**src/rtl/fifo_rd_stream.sv**
```systemverilog
`default_nettype none
// ============================================================================
// Module   : fifo_rd_stream
// Purpose  : Converts the standard-mode FIFO read port into a valid/ready
//            stream. A read is issued only when a buffer slot is guaranteed
//            for the returning word. With a 2-entry skid buffer this gives
//            one word per cycle at full throughput.
// Ports    : clk, reset (sync, active-high), flush (sync discard)
//            fifo_empty, fifo_read_req, fifo_read_data  - FIFO read side
//            out_valid, out_ready, out_data             - stream side
//            level                                      - buffered words 0..2
// Revision : 1.0 - initial release
// ============================================================================
module fifo_rd_stream #(
  parameter int WIDTH = 8
) (
  input  logic             clk,
  input  logic             reset,
  input  logic             flush,
  input  logic             fifo_empty,
  output logic             fifo_read_req,
  input  logic [WIDTH-1:0] fifo_read_data,
  output logic             out_valid,
  input  logic             out_ready,
  output logic [WIDTH-1:0] out_data,
  output logic [1:0]       level
);

  logic [WIDTH-1:0] r_buf [2];
  logic             r_head;
  logic [1:0]       r_count;
  logic             r_inflight;

  logic             w_pop;
  logic [1:0]       w_credit;
  logic             w_wr_idx;

  assign out_valid = (r_count != 2'd0);
  assign out_data  = r_head ? r_buf[1] : r_buf[0];
  assign level     = r_count;
  assign w_pop     = out_valid & out_ready;

  // Slots committed after this cycle: buffered plus in-flight, minus the
  // word leaving now. The credit rule keeps count+inflight <= 2 and a pop
  // only happens with count >= 1, so this never wraps. It is also the next
  // count, because the in-flight word lands in the buffer this cycle.
  assign w_credit  = r_count + {1'b0, r_inflight} - {1'b0, w_pop};

  assign fifo_read_req = ~reset & ~flush & ~fifo_empty & (w_credit < 2'd2);

  // Tail slot is (head + count) mod 2. When a pop and a push coincide with
  // one word buffered, the head moves onto exactly the slot being written.
  assign w_wr_idx  = r_head ^ r_count[0];

  always_ff @(posedge clk) begin
    if (reset) begin
      r_count    <= 2'd0;
      r_head     <= 1'b0;
      r_inflight <= 1'b0;
      r_buf[0]   <= '0;
      r_buf[1]   <= '0;
    end else if (flush) begin
      // The word returning this cycle is discarded along with the buffer.
      r_count    <= 2'd0;
      r_head     <= 1'b0;
      r_inflight <= 1'b0;
    end else begin
      r_count    <= w_credit;
      r_head     <= r_head ^ w_pop;
      r_inflight <= fifo_read_req;
      if (r_inflight) begin
        r_buf[w_wr_idx] <= fifo_read_data;
      end
    end
  end

endmodule
`default_nettype wire

```
**config.mk**
```make
export PLATFORM = asap7
export DESIGN_NAME = fifo_rd_stream
export DESIGN_NICKNAME = d
export VERILOG_FILES = /design/src/rtl/fifo_rd_stream.sv
export SDC_FILE = /design/constraint.sdc
export NUM_CORES = 1
export LEC_CHECK = 0
export BUFFER_PORTS_ARGS = -buffer_cell BUFx2_ASAP7_75t_R
export CORE_UTILIZATION = 30
export CORNER = TC
export DETAILED_ROUTE_END_ITERATION = 10
export PLACE_DENSITY_LB_ADDON = 0.15
export SLEW_MARGIN = 20
export SYNTH_ARGS = -nofsm -noshare
export SYNTH_HDL_FRONTEND = slang
export SYNTH_SLANG_ARGS = --single-unit
```
**constraint.sdc**
```tcl
# times in ps, capacitances in fF
create_clock -name clk -period 597 [get_ports clk]
set_input_delay 119.4 -clock clk [delete_from_list [all_inputs] [get_ports clk]]
set_output_delay 119.4 -clock clk [all_outputs]
set_load 2 [all_outputs]
```
; Yosys cells after proc, flatten, opt, wreduce, memory -nomap -nowiden
; Memory sizes are Yosys's and may differ from the RTL's.
; Index checks and enable logic that the tools add are counted.
; W data, S select, Z words.
[classes]
bitwise_logic = 9
n_reduce_logical = 3
n_mux = 10
n_addsub = 2
magnitude_cmp = 1
[op_table]
columns = operator, count
row1 = $mux W8, 2
row2 = $mux W1, 8
row3 = $reduce_or A8 Y1, 1
row4 = $and A1 B1 Y1, 4
row5 = $not A1 Y1, 3
row6 = $add A2 B1 Y2, 1
row7 = $lt A2 B2 Y1 const B, 1
row8 = $reduce_bool A2 Y1, 1
row9 = $reduce_or A2 Y1, 1
row10 = $sub A2 B1 Y2, 1
row11 = $xor A1 B1 Y1, 2
[word_totals]
output_inout_bits = 12
ff_bits = 4
memories = 1
ramBits = 16
[memory_table]
columns = name, depth, word_bits, rd, rd_ports_with_merged_regs, write_ports, line
row1 = r_buf, 2, 8, 2, 0, 2, 29  ; logic [WIDTH-1:0] r_buf [2];

; Logic depth before layout (Yosys ltp)
; Gate-level depths: netlist of the first run.
[depth]
word_depth = 6
depth_mapped = 4

; Worst setup path after synthesis of the first run
; Ideal clock, no wire load.
[synth_path]
path_type = input-to-output
from = input port out_ready
to = output port fifo_read_req
path_slack_ps = 276.3
cell_stages = 3
required_time_ps = 477.6
arrival_time_ps = 201.3
path_cell_list = OA21x2 -> AO221x2 -> AND3x1
[synth_via]
elab_chain_len = 4
[synth_lines]
columns = item, line
row1 = start: declaration, 24  ; input logic out_ready,
row2 = $and A1 B1 Y1, 41  ; assign w_pop = out_valid & out_ready;
row3 = $sub A2 B1 Y2, 47  ; assign w_credit = r_count + {1'b0, r_inflight} - {1'b0, w_pop};
row4 = $lt A2 B2 Y1, 49  ; assign fifo_read_req = ~reset & ~flush & ~fifo_empty & (w_credit < 2'd2);
row5 = $and A1 B1 Y1, 49
row6 = end: declaration, 21  ; output logic fifo_read_req,
; No other way between the ends.

; Final worst setup path of the first run
[layout_path]
from = register r_head
to = output port out_data[0]
[layout_via]
elab_chain_len = 1
[layout_lines]
columns = item, line
row1 = start: declaration, 30  ; logic r_head;
row2 = start signal: assignment, 69  ; r_head <= r_head ^ w_pop;
row3 = $mux W8, 39  ; assign out_data = r_head ? r_buf[1] : r_buf[0];
row4 = end: declaration, 25  ; output logic [WIDTH-1:0] out_data,
; No other way between the ends.

==> results.md, run 1 <==
* Maxcap violations at 0
* Slowest stage delay, CP at roughly 120 ps
* Max VDD drop at 0.000663 V
* Total I/O pin count at 25
* # port buffers at 24
* Leading post-synthesis cells by instance count: INVx1 (23), DFFHQNx1 (20), OA211x2 (16)
* Outcome: finished, final reports clean
* Largest cells by area after synthesis: DFFHQNx1 (39%), OA211x2 (13%), INVx1 (6.8%)
* Post-synthesis cell count at between 100 and 150
* Area of the multi-input gates at 7.32 sq um
* Worst EP required at 478 ps
* Cts hold-fix bufs at 0
* DR vias at 1,077
* CTS tree: built
* CP endpoint kind: primary output
* Post-Syn Nets at 131
* Setup TNS at 0 ps
* Antenna viol nets, final at 0
* TritonCTS Buffers at 3
* RSZ-0062 raised after global routing: false
* Initial Util at 0.315
* Async SR Flop Fraction at 0
* Global-route wire length before repair at between 400 and 500 um
* Largest net degree at the start of global routing at 21
* Drt wl/cell at 1.49 um
* Yosys top cell by area: DFFHQNx1
* Synth unique cells at 21
* Num rows at 25
* Layout fillers at 246
* Post-synth top flop: DFFHQNx1
* Seq/Total Area, Yosys at 0.394
* Vias in the first global route at 1,047
* DIE HEIGHT at 9.02 um
* Clk buf depth at 2
* GRT overflow at 0
* Postcts setup bufs at 0
* Slew Viols, Final at 0
* Final WS setup at approximately 220 ps
* Syn. warnings at 1
* Drt drc at 0
* Setup Skew at 3.38 ps
* Worst Hold Depth at 3
* Worst Reg-to-Reg Cells at 3
* Nets at roughly 160
* Fmax at 2660 MHz
* Die Wd at 9.02 um
* Hold_ws at 89.0 ps
* Final hold vios at 0
* Crit-path slowest cell: DFFHQNx1
* Detailed Route WL at 283 um
* Drt pass-1 iters at 2
* FF+latch count, synth at 20
* CTS H-tree depth at 1
* DIE AREA at ~81 sq um
* Resized Gates After CTS at 0
* Ant diodes at 0
* Drt via density at 5.67
* CP arrival at 256 ps
* Relative slew slack at 0.444
* Cell Area, Synth at 14.8 sq um
* Final Setup Violations at 0
* Setup WS pre-CTS at 233 ps
* Slew at the pin with the worst max-slew slack at 178 ps
* Share of cells above drive strength 1 at 0.486
* Ordered cell list for the critical path: NAND2x1 > OA21x2 > BUFx2
* Hold crit path type: input port to register
* Crit share post-route at 0.629
* Starting DRT DRC Count at 45
* Final core occ at 0.374
* Static Leak at 17.3 nW
* Reg clk slew, reported paths at ~33 ps
* Worst-path maximum fanout at 20
* Hpwl dp at 198 um
* Power Density at around 3700 nW/um^2
* Total GRT Usage at 0.0467
* Startpoint types: register
* Clk Latency, worst-skew pair at 46 ps
* CTS sink cnt at 20
* Setup CP Type: register to primary output
* Clock period minus worst slack at approximately 380 ps
* Area Overhead vs Synth at 18.8%
* Post-synth top area share at 0.394
* Mean area per synthesized cell at between 0.1 and 0.15 sq um
* Register area at between 5 and 6 sq um
* Placer Congestion at 0.485
* Clk Tree Root Cell: BUFx2
* Core area at 47.0 sq um
* Most frequent cell after synthesis: INVx1
[path summary, 6_finish.rpt]
check | from | endpoint | slack (ps)
setup / recovery | r_head$_SDFF_PP0_ | out_data[0] | 222
hold reg to reg | r_buf[1][7]$_SDFFCE_PN0P_ | r_buf[1][7]$_SDFFCE_PN0P_ | 94
setup reg to reg | r_head$_SDFF_PP0_ | r_buf[1][5]$_SDFFCE_PN0P_ | 320
hold / removal | fifo_empty | r_inflight$_SDFF_PP0_ | 89
[worst max-delay path: cells and delay by family, from the launching register on]
family / cells / cell delay, ps
DFF: 1 / 122
and+or+nand+nor: 1 / 39
AOI/OAI and AO/OA: 1 / 27
buffers and inverters: 1 / 22
[cells by family (layout without fill, tap and decap cells)]
logic type             count (synthesis)  in the layout  share of synthesized area
buffers and inverters                 28             50                      0.111
XOR/XNOR                               3              3                     0.0325
AND/OR/NAND/NOR                       22             22                      0.139
flip-flops                            20             20                      0.394
AO/OA/AOI/OAI                         45             45                      0.323
[layer usage]
metal / wire, um / part of all wire / vias to the layer above / GRT usage
M7: 0 / 0 / - / 0
M6: 0 / 0 / 0 / 0
M4: 26 / 0.092 / 16 / 0.0214
M2: 113 / 0.40 / 565 / 0.0993
M1: - / - / 440 / -
M5: 18 / 0.064 / 0 / 0.0267
M3: 124 / 0.44 / 56 / 0.0831
[where the power goes]
part           total, mW  switching [mW]  internal [mW]
clock network     0.0170          0.0117        0.00527
registers         0.0408        0.000650         0.0401
logic            0.00738         0.00375        0.00362
total             0.0651          0.0161         0.0490
[metrics by stage]
step	power [mW]	std cells	area, sq um
floorplan	0.0473	118	14.8
global placement	0.0499	187	17.4
detailed placement	0.0500	187	17.4
CTS	0.0659	190	17.6
global route	0.0672	190	17.6
finish	0.0651	190	17.6
[final cells by class]
cell class              instances  area share
clock buffers                   3      0.0124
repair buffers                 24      0.0995
flip-flops and latches         20       0.332
inverters                      23      0.0572
multi-input cells              70       0.416
well taps                      50      0.0829
[cells in the final DEF (no fill, tap or decap)]
master and count:
BUFx2 27, XNOR2x2 2, AND2x2 1, AO221x2 1
OA21x2 9, DFFHQNx1 20, OAI21x1 2, OR3x2 1
OR3x1 2, NOR2x2 2, OA211x2 16, AO21x1 9
NOR2x1 4, AND3x1 4, NAND2x1 8, XOR2x2 1
AO21x2 8, INVx1 23
[state kept, by name, summed over array words and instances (netlist names)]
signal	count
level	2
r_buf	16
r_head	1
r_inflight	1
(Power assumes the default switching activity.)
==> inputs of run 2 (changes only) <==
==> constraint.sdc (replaced) <==
# times in ps, capacitances in fF
create_clock -name clk -period 330 [get_ports clk]
set_input_delay 66 -clock clk [delete_from_list [all_inputs] [get_ports clk]]
set_output_delay 66 -clock clk [all_outputs]
set_load 2 [all_outputs]
==> run 2 against run 1 <==
Against the previous run: combinational power increased by 84%; sequential cell count unchanged; non-clock buffer count increased by 2; sequential share of layout area decreased by 0.33 points; clock skew decreased by 0.40 ps; largest cell class unchanged; largest power group unchanged.
==> results.md, run 2 (synthesis gave the netlist of run 1 again) <==
* Reg clk slew, reported paths at 34 ps (about the same)
* Detailed Route WL at 287 um (+1.4%)
* Total power at 0.119 mW (+82%)
* Final instance area at 17.8 sq um (+0.99%)
* Die Wd at 9.02 um (unchanged)
* DIE AREA at 81.4 sq um (unchanged)
* Antenna viol nets, final at 0 (unchanged)
* CTS tree: built
* Relative slew slack at 0.735 (+0.291)
* Final Setup Violations at 0 (unchanged)
* Cts hold-fix bufs at 0 (unchanged)
* Commonest non-fill, non-tap cell in the layout: BUFx2
* Nets at 157 (+1.3%)
* Max VDD drop at 0.00115 V (+73%)
* Vias in the first global route at 1,067 (+1.9%)
* TritonCTS Buffers at 3 (unchanged)
* Final core occ at 0.378 (+0.00372)
* RSZ-0062 raised after global routing: false
* Power Density at 6670 nW/um^2 (+80%)
* Most frequent cells in the layout: BUFx2 (27), INVx1 (23), DFFHQNx1 (20)
* Drt drc at 0 (unchanged)
* FF-to-FF setup slack at 113 ps (-207 ps)
* Starting DRT DRC Count at 22 (-51%)
* Resized Gates After CTS at 0 (unchanged)
* Drt via density at 5.50 (-3.0%)
* Outcome: finished, final reports clean
* Total I/O pin count at 25 (unchanged)
* Area Overhead vs Synth at 20.0%
* Placer Congestion at 0.487 (+0.45%)
* Setup CP Type: register to primary output
* Static Leak at 17.7 nW (+2.4%)
* Clock period minus worst slack at about 310 ps
* Share of cells above drive strength 1 at 0.493 (+0.00724)
* DR vias at 1,056 (-1.9%)
* CTS H-tree depth at 1 (unchanged)
* # port buffers at 24 (unchanged)
* Core area at 47.0 sq um (unchanged)
* Max FFs per register at 16 (unchanged)
* Maxcap violations at 0 (unchanged)
* Final hold vios at 0 (unchanged)
* Hpwl dp at 199 um (+0.30%)
* Largest net degree at the start of global routing at 19 (-9.5%)
* DIE HEIGHT at 9.02 um (unchanged)
* Slew Viols, Final at 0 (unchanged)
* Drt pass-1 iters at 2 (unchanged)
* CP arrival at 246 ps (-10 ps)
* Worst-path maximum fanout at 8 (-60%)
* Startpoint types: register
* Hold crit path type: input port to register
* Global-route wire length before repair at 474 um (+3.5%)
* GRT overflow at 0 (unchanged)
* CTS sink cnt at 20 (unchanged)
* CP endpoint kind: primary output
* Slew at the pin with the worst max-slew slack at 84.8 ps (-93.2 ps)
* Clk Tree Root Cell: BUFx2
* Clk buf depth at 2 (unchanged)
* Initial Util at 0.315 (unchanged)
* Postcts setup bufs at 0 (unchanged)
* Worst EP required at 264 ps (-214 ps)
* Layout fillers at 251 (+2.0%)
* Setup Skew at 2.98 ps (-0.402 ps)
* Total GRT Usage at 0.0478 (+0.00110)
* Fmax at around 3200 MHz
* Crit share post-route at 0.945
* Top reg by flops: r_buf
* Ant diodes at 0 (unchanged)
* Setup TNS at 0 ps (unchanged)
* Placed standard-cell area at 17.5 sq um (+1.0%)
* Num rows at 25 (unchanged)
* Clk Latency, worst-skew pair at 46 ps (about the same)
* Drt wl/cell at 1.49 um (+0.36%)
run 2: layout make-up:
| cell class | count | area, sq um | area share |
|---|---|---|---|
| sequential | 20 | 5.83 | 0.328 |
| tap | 50 | 1.46 | 0.0821 |
| inverter | 23 | 1.01 | 0.0567 |
| timing repair buffer | 26 | 1.92 | 0.108 |
| clock buffer | 3 | 0.219 | 0.0123 |
| multi-input combinational | 70 | 7.32 | 0.412 |
run 2: worst paths after layout:
path / from / endpoint / cells past startpoint
max: level[0]$_SDFF_PP0_ / fifo_read_req / 4
min: fifo_empty / r_inflight$_SDFF_PP0_ / 3
max reg2reg: r_inflight$_SDFF_PP0_ / r_buf[1][3]$_SDFFCE_PN0P_ / 3
min reg2reg: r_head$_SDFF_PP0_ / r_head$_SDFF_PP0_ / 3
run 2: report_power, final:
part / switching, mW / internal, mW
registers: 0.000987 / 0.0725
logic: 0.00696 / 0.00660
clock network: 0.0219 / 0.00954
run 2: critical path: stages (launching register included):
cell	delay (ps)
DFFHQNx1	84
OA21x2	34
AO221x2	40
AND3x1	19
BUFx2	21
run 2: metrics by stage:
| stage | hold slack [ps] | cells | setup WS, ps |
|---|---|---|---|
| global placement | 90.9 | 189 | 73.2 |
| floorplan | 74.2 | 118 | 107 |
| finish | 34.4 | 192 | 18.2 |
| global route | 33.0 | 192 | 9.61 |
| CTS | 34.6 | 192 | 18.4 |
| detailed placement | 91.4 | 189 | 72.0 |
run 2: layer usage:
layer	GRT usage	wire, um	vias to the layer above
M3	0.0835	124	59
M6	0	0	0
M7	0	0	-
M1	-	-	444
M4	0.0203	26	16
M2	0.107	119	537
M5	0.0245	16	0
==> inputs of run 3 (changes only) <==
--- a/config.mk
+++ b/config.mk
@@ -10,6 +10,7 @@
 export CORNER = TC
 export DETAILED_ROUTE_END_ITERATION = 10
 export PLACE_DENSITY_LB_ADDON = 0.15
+export REMOVE_ABC_BUFFERS = 1
 export SLEW_MARGIN = 20
 export SYNTH_ARGS = -nofsm -noshare
 export SYNTH_HDL_FRONTEND = slang
==> run 3 against run 2 <==
Against the previous run: core utilization grew 0.19 points; sequential power is essentially flat; wire length shrank 0.70%; worst setup slack gained 1.6 ps; global-route usage shrank 0.18 points; largest cell class unchanged; largest power group unchanged; highest routed layer unchanged.
==> results.md, run 3 (synthesis gave the netlist of run 1 again) <==
* Startpoint types: register
* # port buffers at 24 (unchanged)
* Most frequent cells in the layout: BUFx2 (27), INVx1 (23), DFFHQNx1 (20)
* Max VDD drop at 0.00173 V (+51%)
* Postcts setup bufs at 0 (unchanged)
* Total power at 0.125 mW (+5.3%)
* Hpwl dp at 201 um (+1.1%)
* GR Layer Usage M2 at 0.0964 (-0.0108)
* Nets at 156 (-0.64%)
* Drt wl/cell at 1.48 um (-0.70%)
* CP arrival at 244 ps (-2 ps)
* Maxcap violations at 0 (unchanged)
* Clk Latency, worst-skew pair at 47 ps (about the same)
* Worst Hold Depth at 3 (unchanged)
* Reg clk slew, reported paths at 36 ps (+3 ps)
* Detailed Route WL at 285 um (-0.70%)
* Die Wd at 9.02 um (unchanged)
* DIE HEIGHT at 9.02 um (unchanged)
* FF-to-FF Start: r_head$_SDFF_PP0_
* Fmax at 3220 MHz (+0.51%)
* Area Overhead vs Synth at 20.6%
* Commonest non-fill, non-tap cell in the layout: BUFx2
* Top reg by flops: r_buf
* Relative slew slack at 0.726 (-0.00851)
* Final instance area at 17.8 sq um (+0.49%)
* CTS sink cnt at 20 (unchanged)
* Resized Gates After CTS at 0 (unchanged)
* Total I/O pin count at 25 (unchanged)
* Worst Reg-to-Reg Cells at 4 (+1)
* Crit share post-route at 0.940 (-0.00479)
* CP endpoint kind: primary output
* Slew at the pin with the worst max-slew slack at 87.5 ps (+2.72 ps)
* Final hold vios at 0 (unchanged)
* M4 usage at 0.0193 (-0.00104)
* Final Setup Violations at 0 (unchanged)
* Static Leak at 17.9 nW (+0.77%)
* Antenna viol nets, final at 0 (unchanged)
* Worst EP required at 264 ps (about the same)
* Placer Congestion at 0.480 (-1.4%)
* Placed standard-cell area at 17.5 sq um (-0.17%)
* Setup Skew at 4.10 ps (+1.12 ps)
* Hold crit path type: input port to register
* Power Density at 7000 nW/um^2 (+4.8%)
* Max FFs per register at 16 (unchanged)
* Final WS setup at 19.8 ps (+1.58 ps)
* Drt drc at 0 (unchanged)
* R2R Path End: r_buf[1][6]$_SDFFCE_PN0P_
* FF-to-FF setup slack at 78 ps (-35 ps)
* CTS H-tree depth at 1 (unchanged)
* Drt via density at 5.53 (+0.57%)
* DR WL M4 at 22 um (-15%)
* Clk buf depth at 2 (unchanged)
* Clock period minus worst slack at 310 ps (-1.58 ps)
* M3 Routed Length at 127 um (+2.4%)
* Setup WS pre-CTS at 74.1 ps (+2.10 ps)
* Routed length on M2 at 122 um (+2.5%)
* Total GRT Usage at 0.0460 (-0.00180)
* Slew Viols, Final at 0 (unchanged)
* CP startpoint: level[0]$_SDFF_PP0_
* Core area at 47.0 sq um (unchanged)
* RSZ-0062 raised after global routing: false
* Worst-path maximum fanout at 8 (unchanged)
* Global-route wire length before repair at 458 um (-3.4%)
* Clk Tree Root Cell: BUFx2
* Share of cells above drive strength 1 at 0.493 (unchanged)
* Drt pass-1 iters at 3 (+1)
* GRT M3 Usage at 0.0879 (+0.00441)
* Hold_ws at 34.3 ps (-0.0865 ps)
* Num rows at 25 (unchanged)
* DIE AREA at 81.4 sq um (unchanged)
* Outcome: finished, final reports clean
* TritonCTS Buffers at 3 (unchanged)
* Grt peak-use layer: M2
* GRT overflow at 0 (unchanged)
* Setup TNS at 0 ps (unchanged)
* Cts hold-fix bufs at 0 (unchanged)
* CTS tree: built
* Initial Util at 0.315 (unchanged)
* DR vias at 1,062 (+0.57%)
* Starting DRT DRC Count at 16 (-27%)
* Vias in the first global route at 1,066 (-0.094%)
* Setup CP Type: register to primary output
* Setup crit end: fifo_read_req
* Largest net degree at the start of global routing at 19 (unchanged)
* Ant diodes at 0 (unchanged)
## run 3: worst max-delay path, cell delays in order, from the launching register on
cell      delay [ps]
DFFHQNx1          84
OA21x2            33
AO221x2           39
AND3x1            19
BUFx2             21
## run 3: how the worst min path moves through the flow
stage,start,to
2_1_floorplan,fifo_empty,r_inflight$_SDFF_PP0_
3_3_place_gp,fifo_empty,r_inflight$_SDFF_PP0_
3_5_place_dp,fifo_empty,r_inflight$_SDFF_PP0_
4_1_cts,fifo_empty,r_inflight$_SDFF_PP0_
5_1_grt,fifo_read_data[1],r_buf[1][1]$_SDFFCE_PN0P_
6_report,fifo_empty,r_inflight$_SDFF_PP0_
## run 3: per-stage QoR
stage / utilization / std cells
6_report: 0.380 / 192
5_1_grt: 0.380 / 192
4_1_cts: 0.380 / 192
3_5_place_dp: 0.372 / 188
3_3_place_gp: 0.372 / 188
2_1_floorplan: - / 113
## run 3: routing by layer
| layer | vias to the layer above | share of wire |
|---|---|---|
| M6 | 0 | 0 |
| M7 | - | 0 |
| M4 | 13 | 0.077 |
| M5 | 0 | 0.042 |
| M1 | 443 | - |
| M3 | 47 | 0.45 |
| M2 | 559 | 0.43 |
## run 3: cell type report
type	count	area (sq um)
clock buffers	4	0.335
fillers	251	29.2
inverters	23	1.01
multi-input cells	70	7.32
flip-flops and latches	20	5.83
well taps	50	1.46
repair buffers	25	1.90
## run 3: report_power, final
part	switching (mW)	internal [mW]	total, mW
Sequential	0.00103	0.0725	0.0736
Clock	0.0228	0.0149	0.0378
Combinational	0.00695	0.00659	0.0136
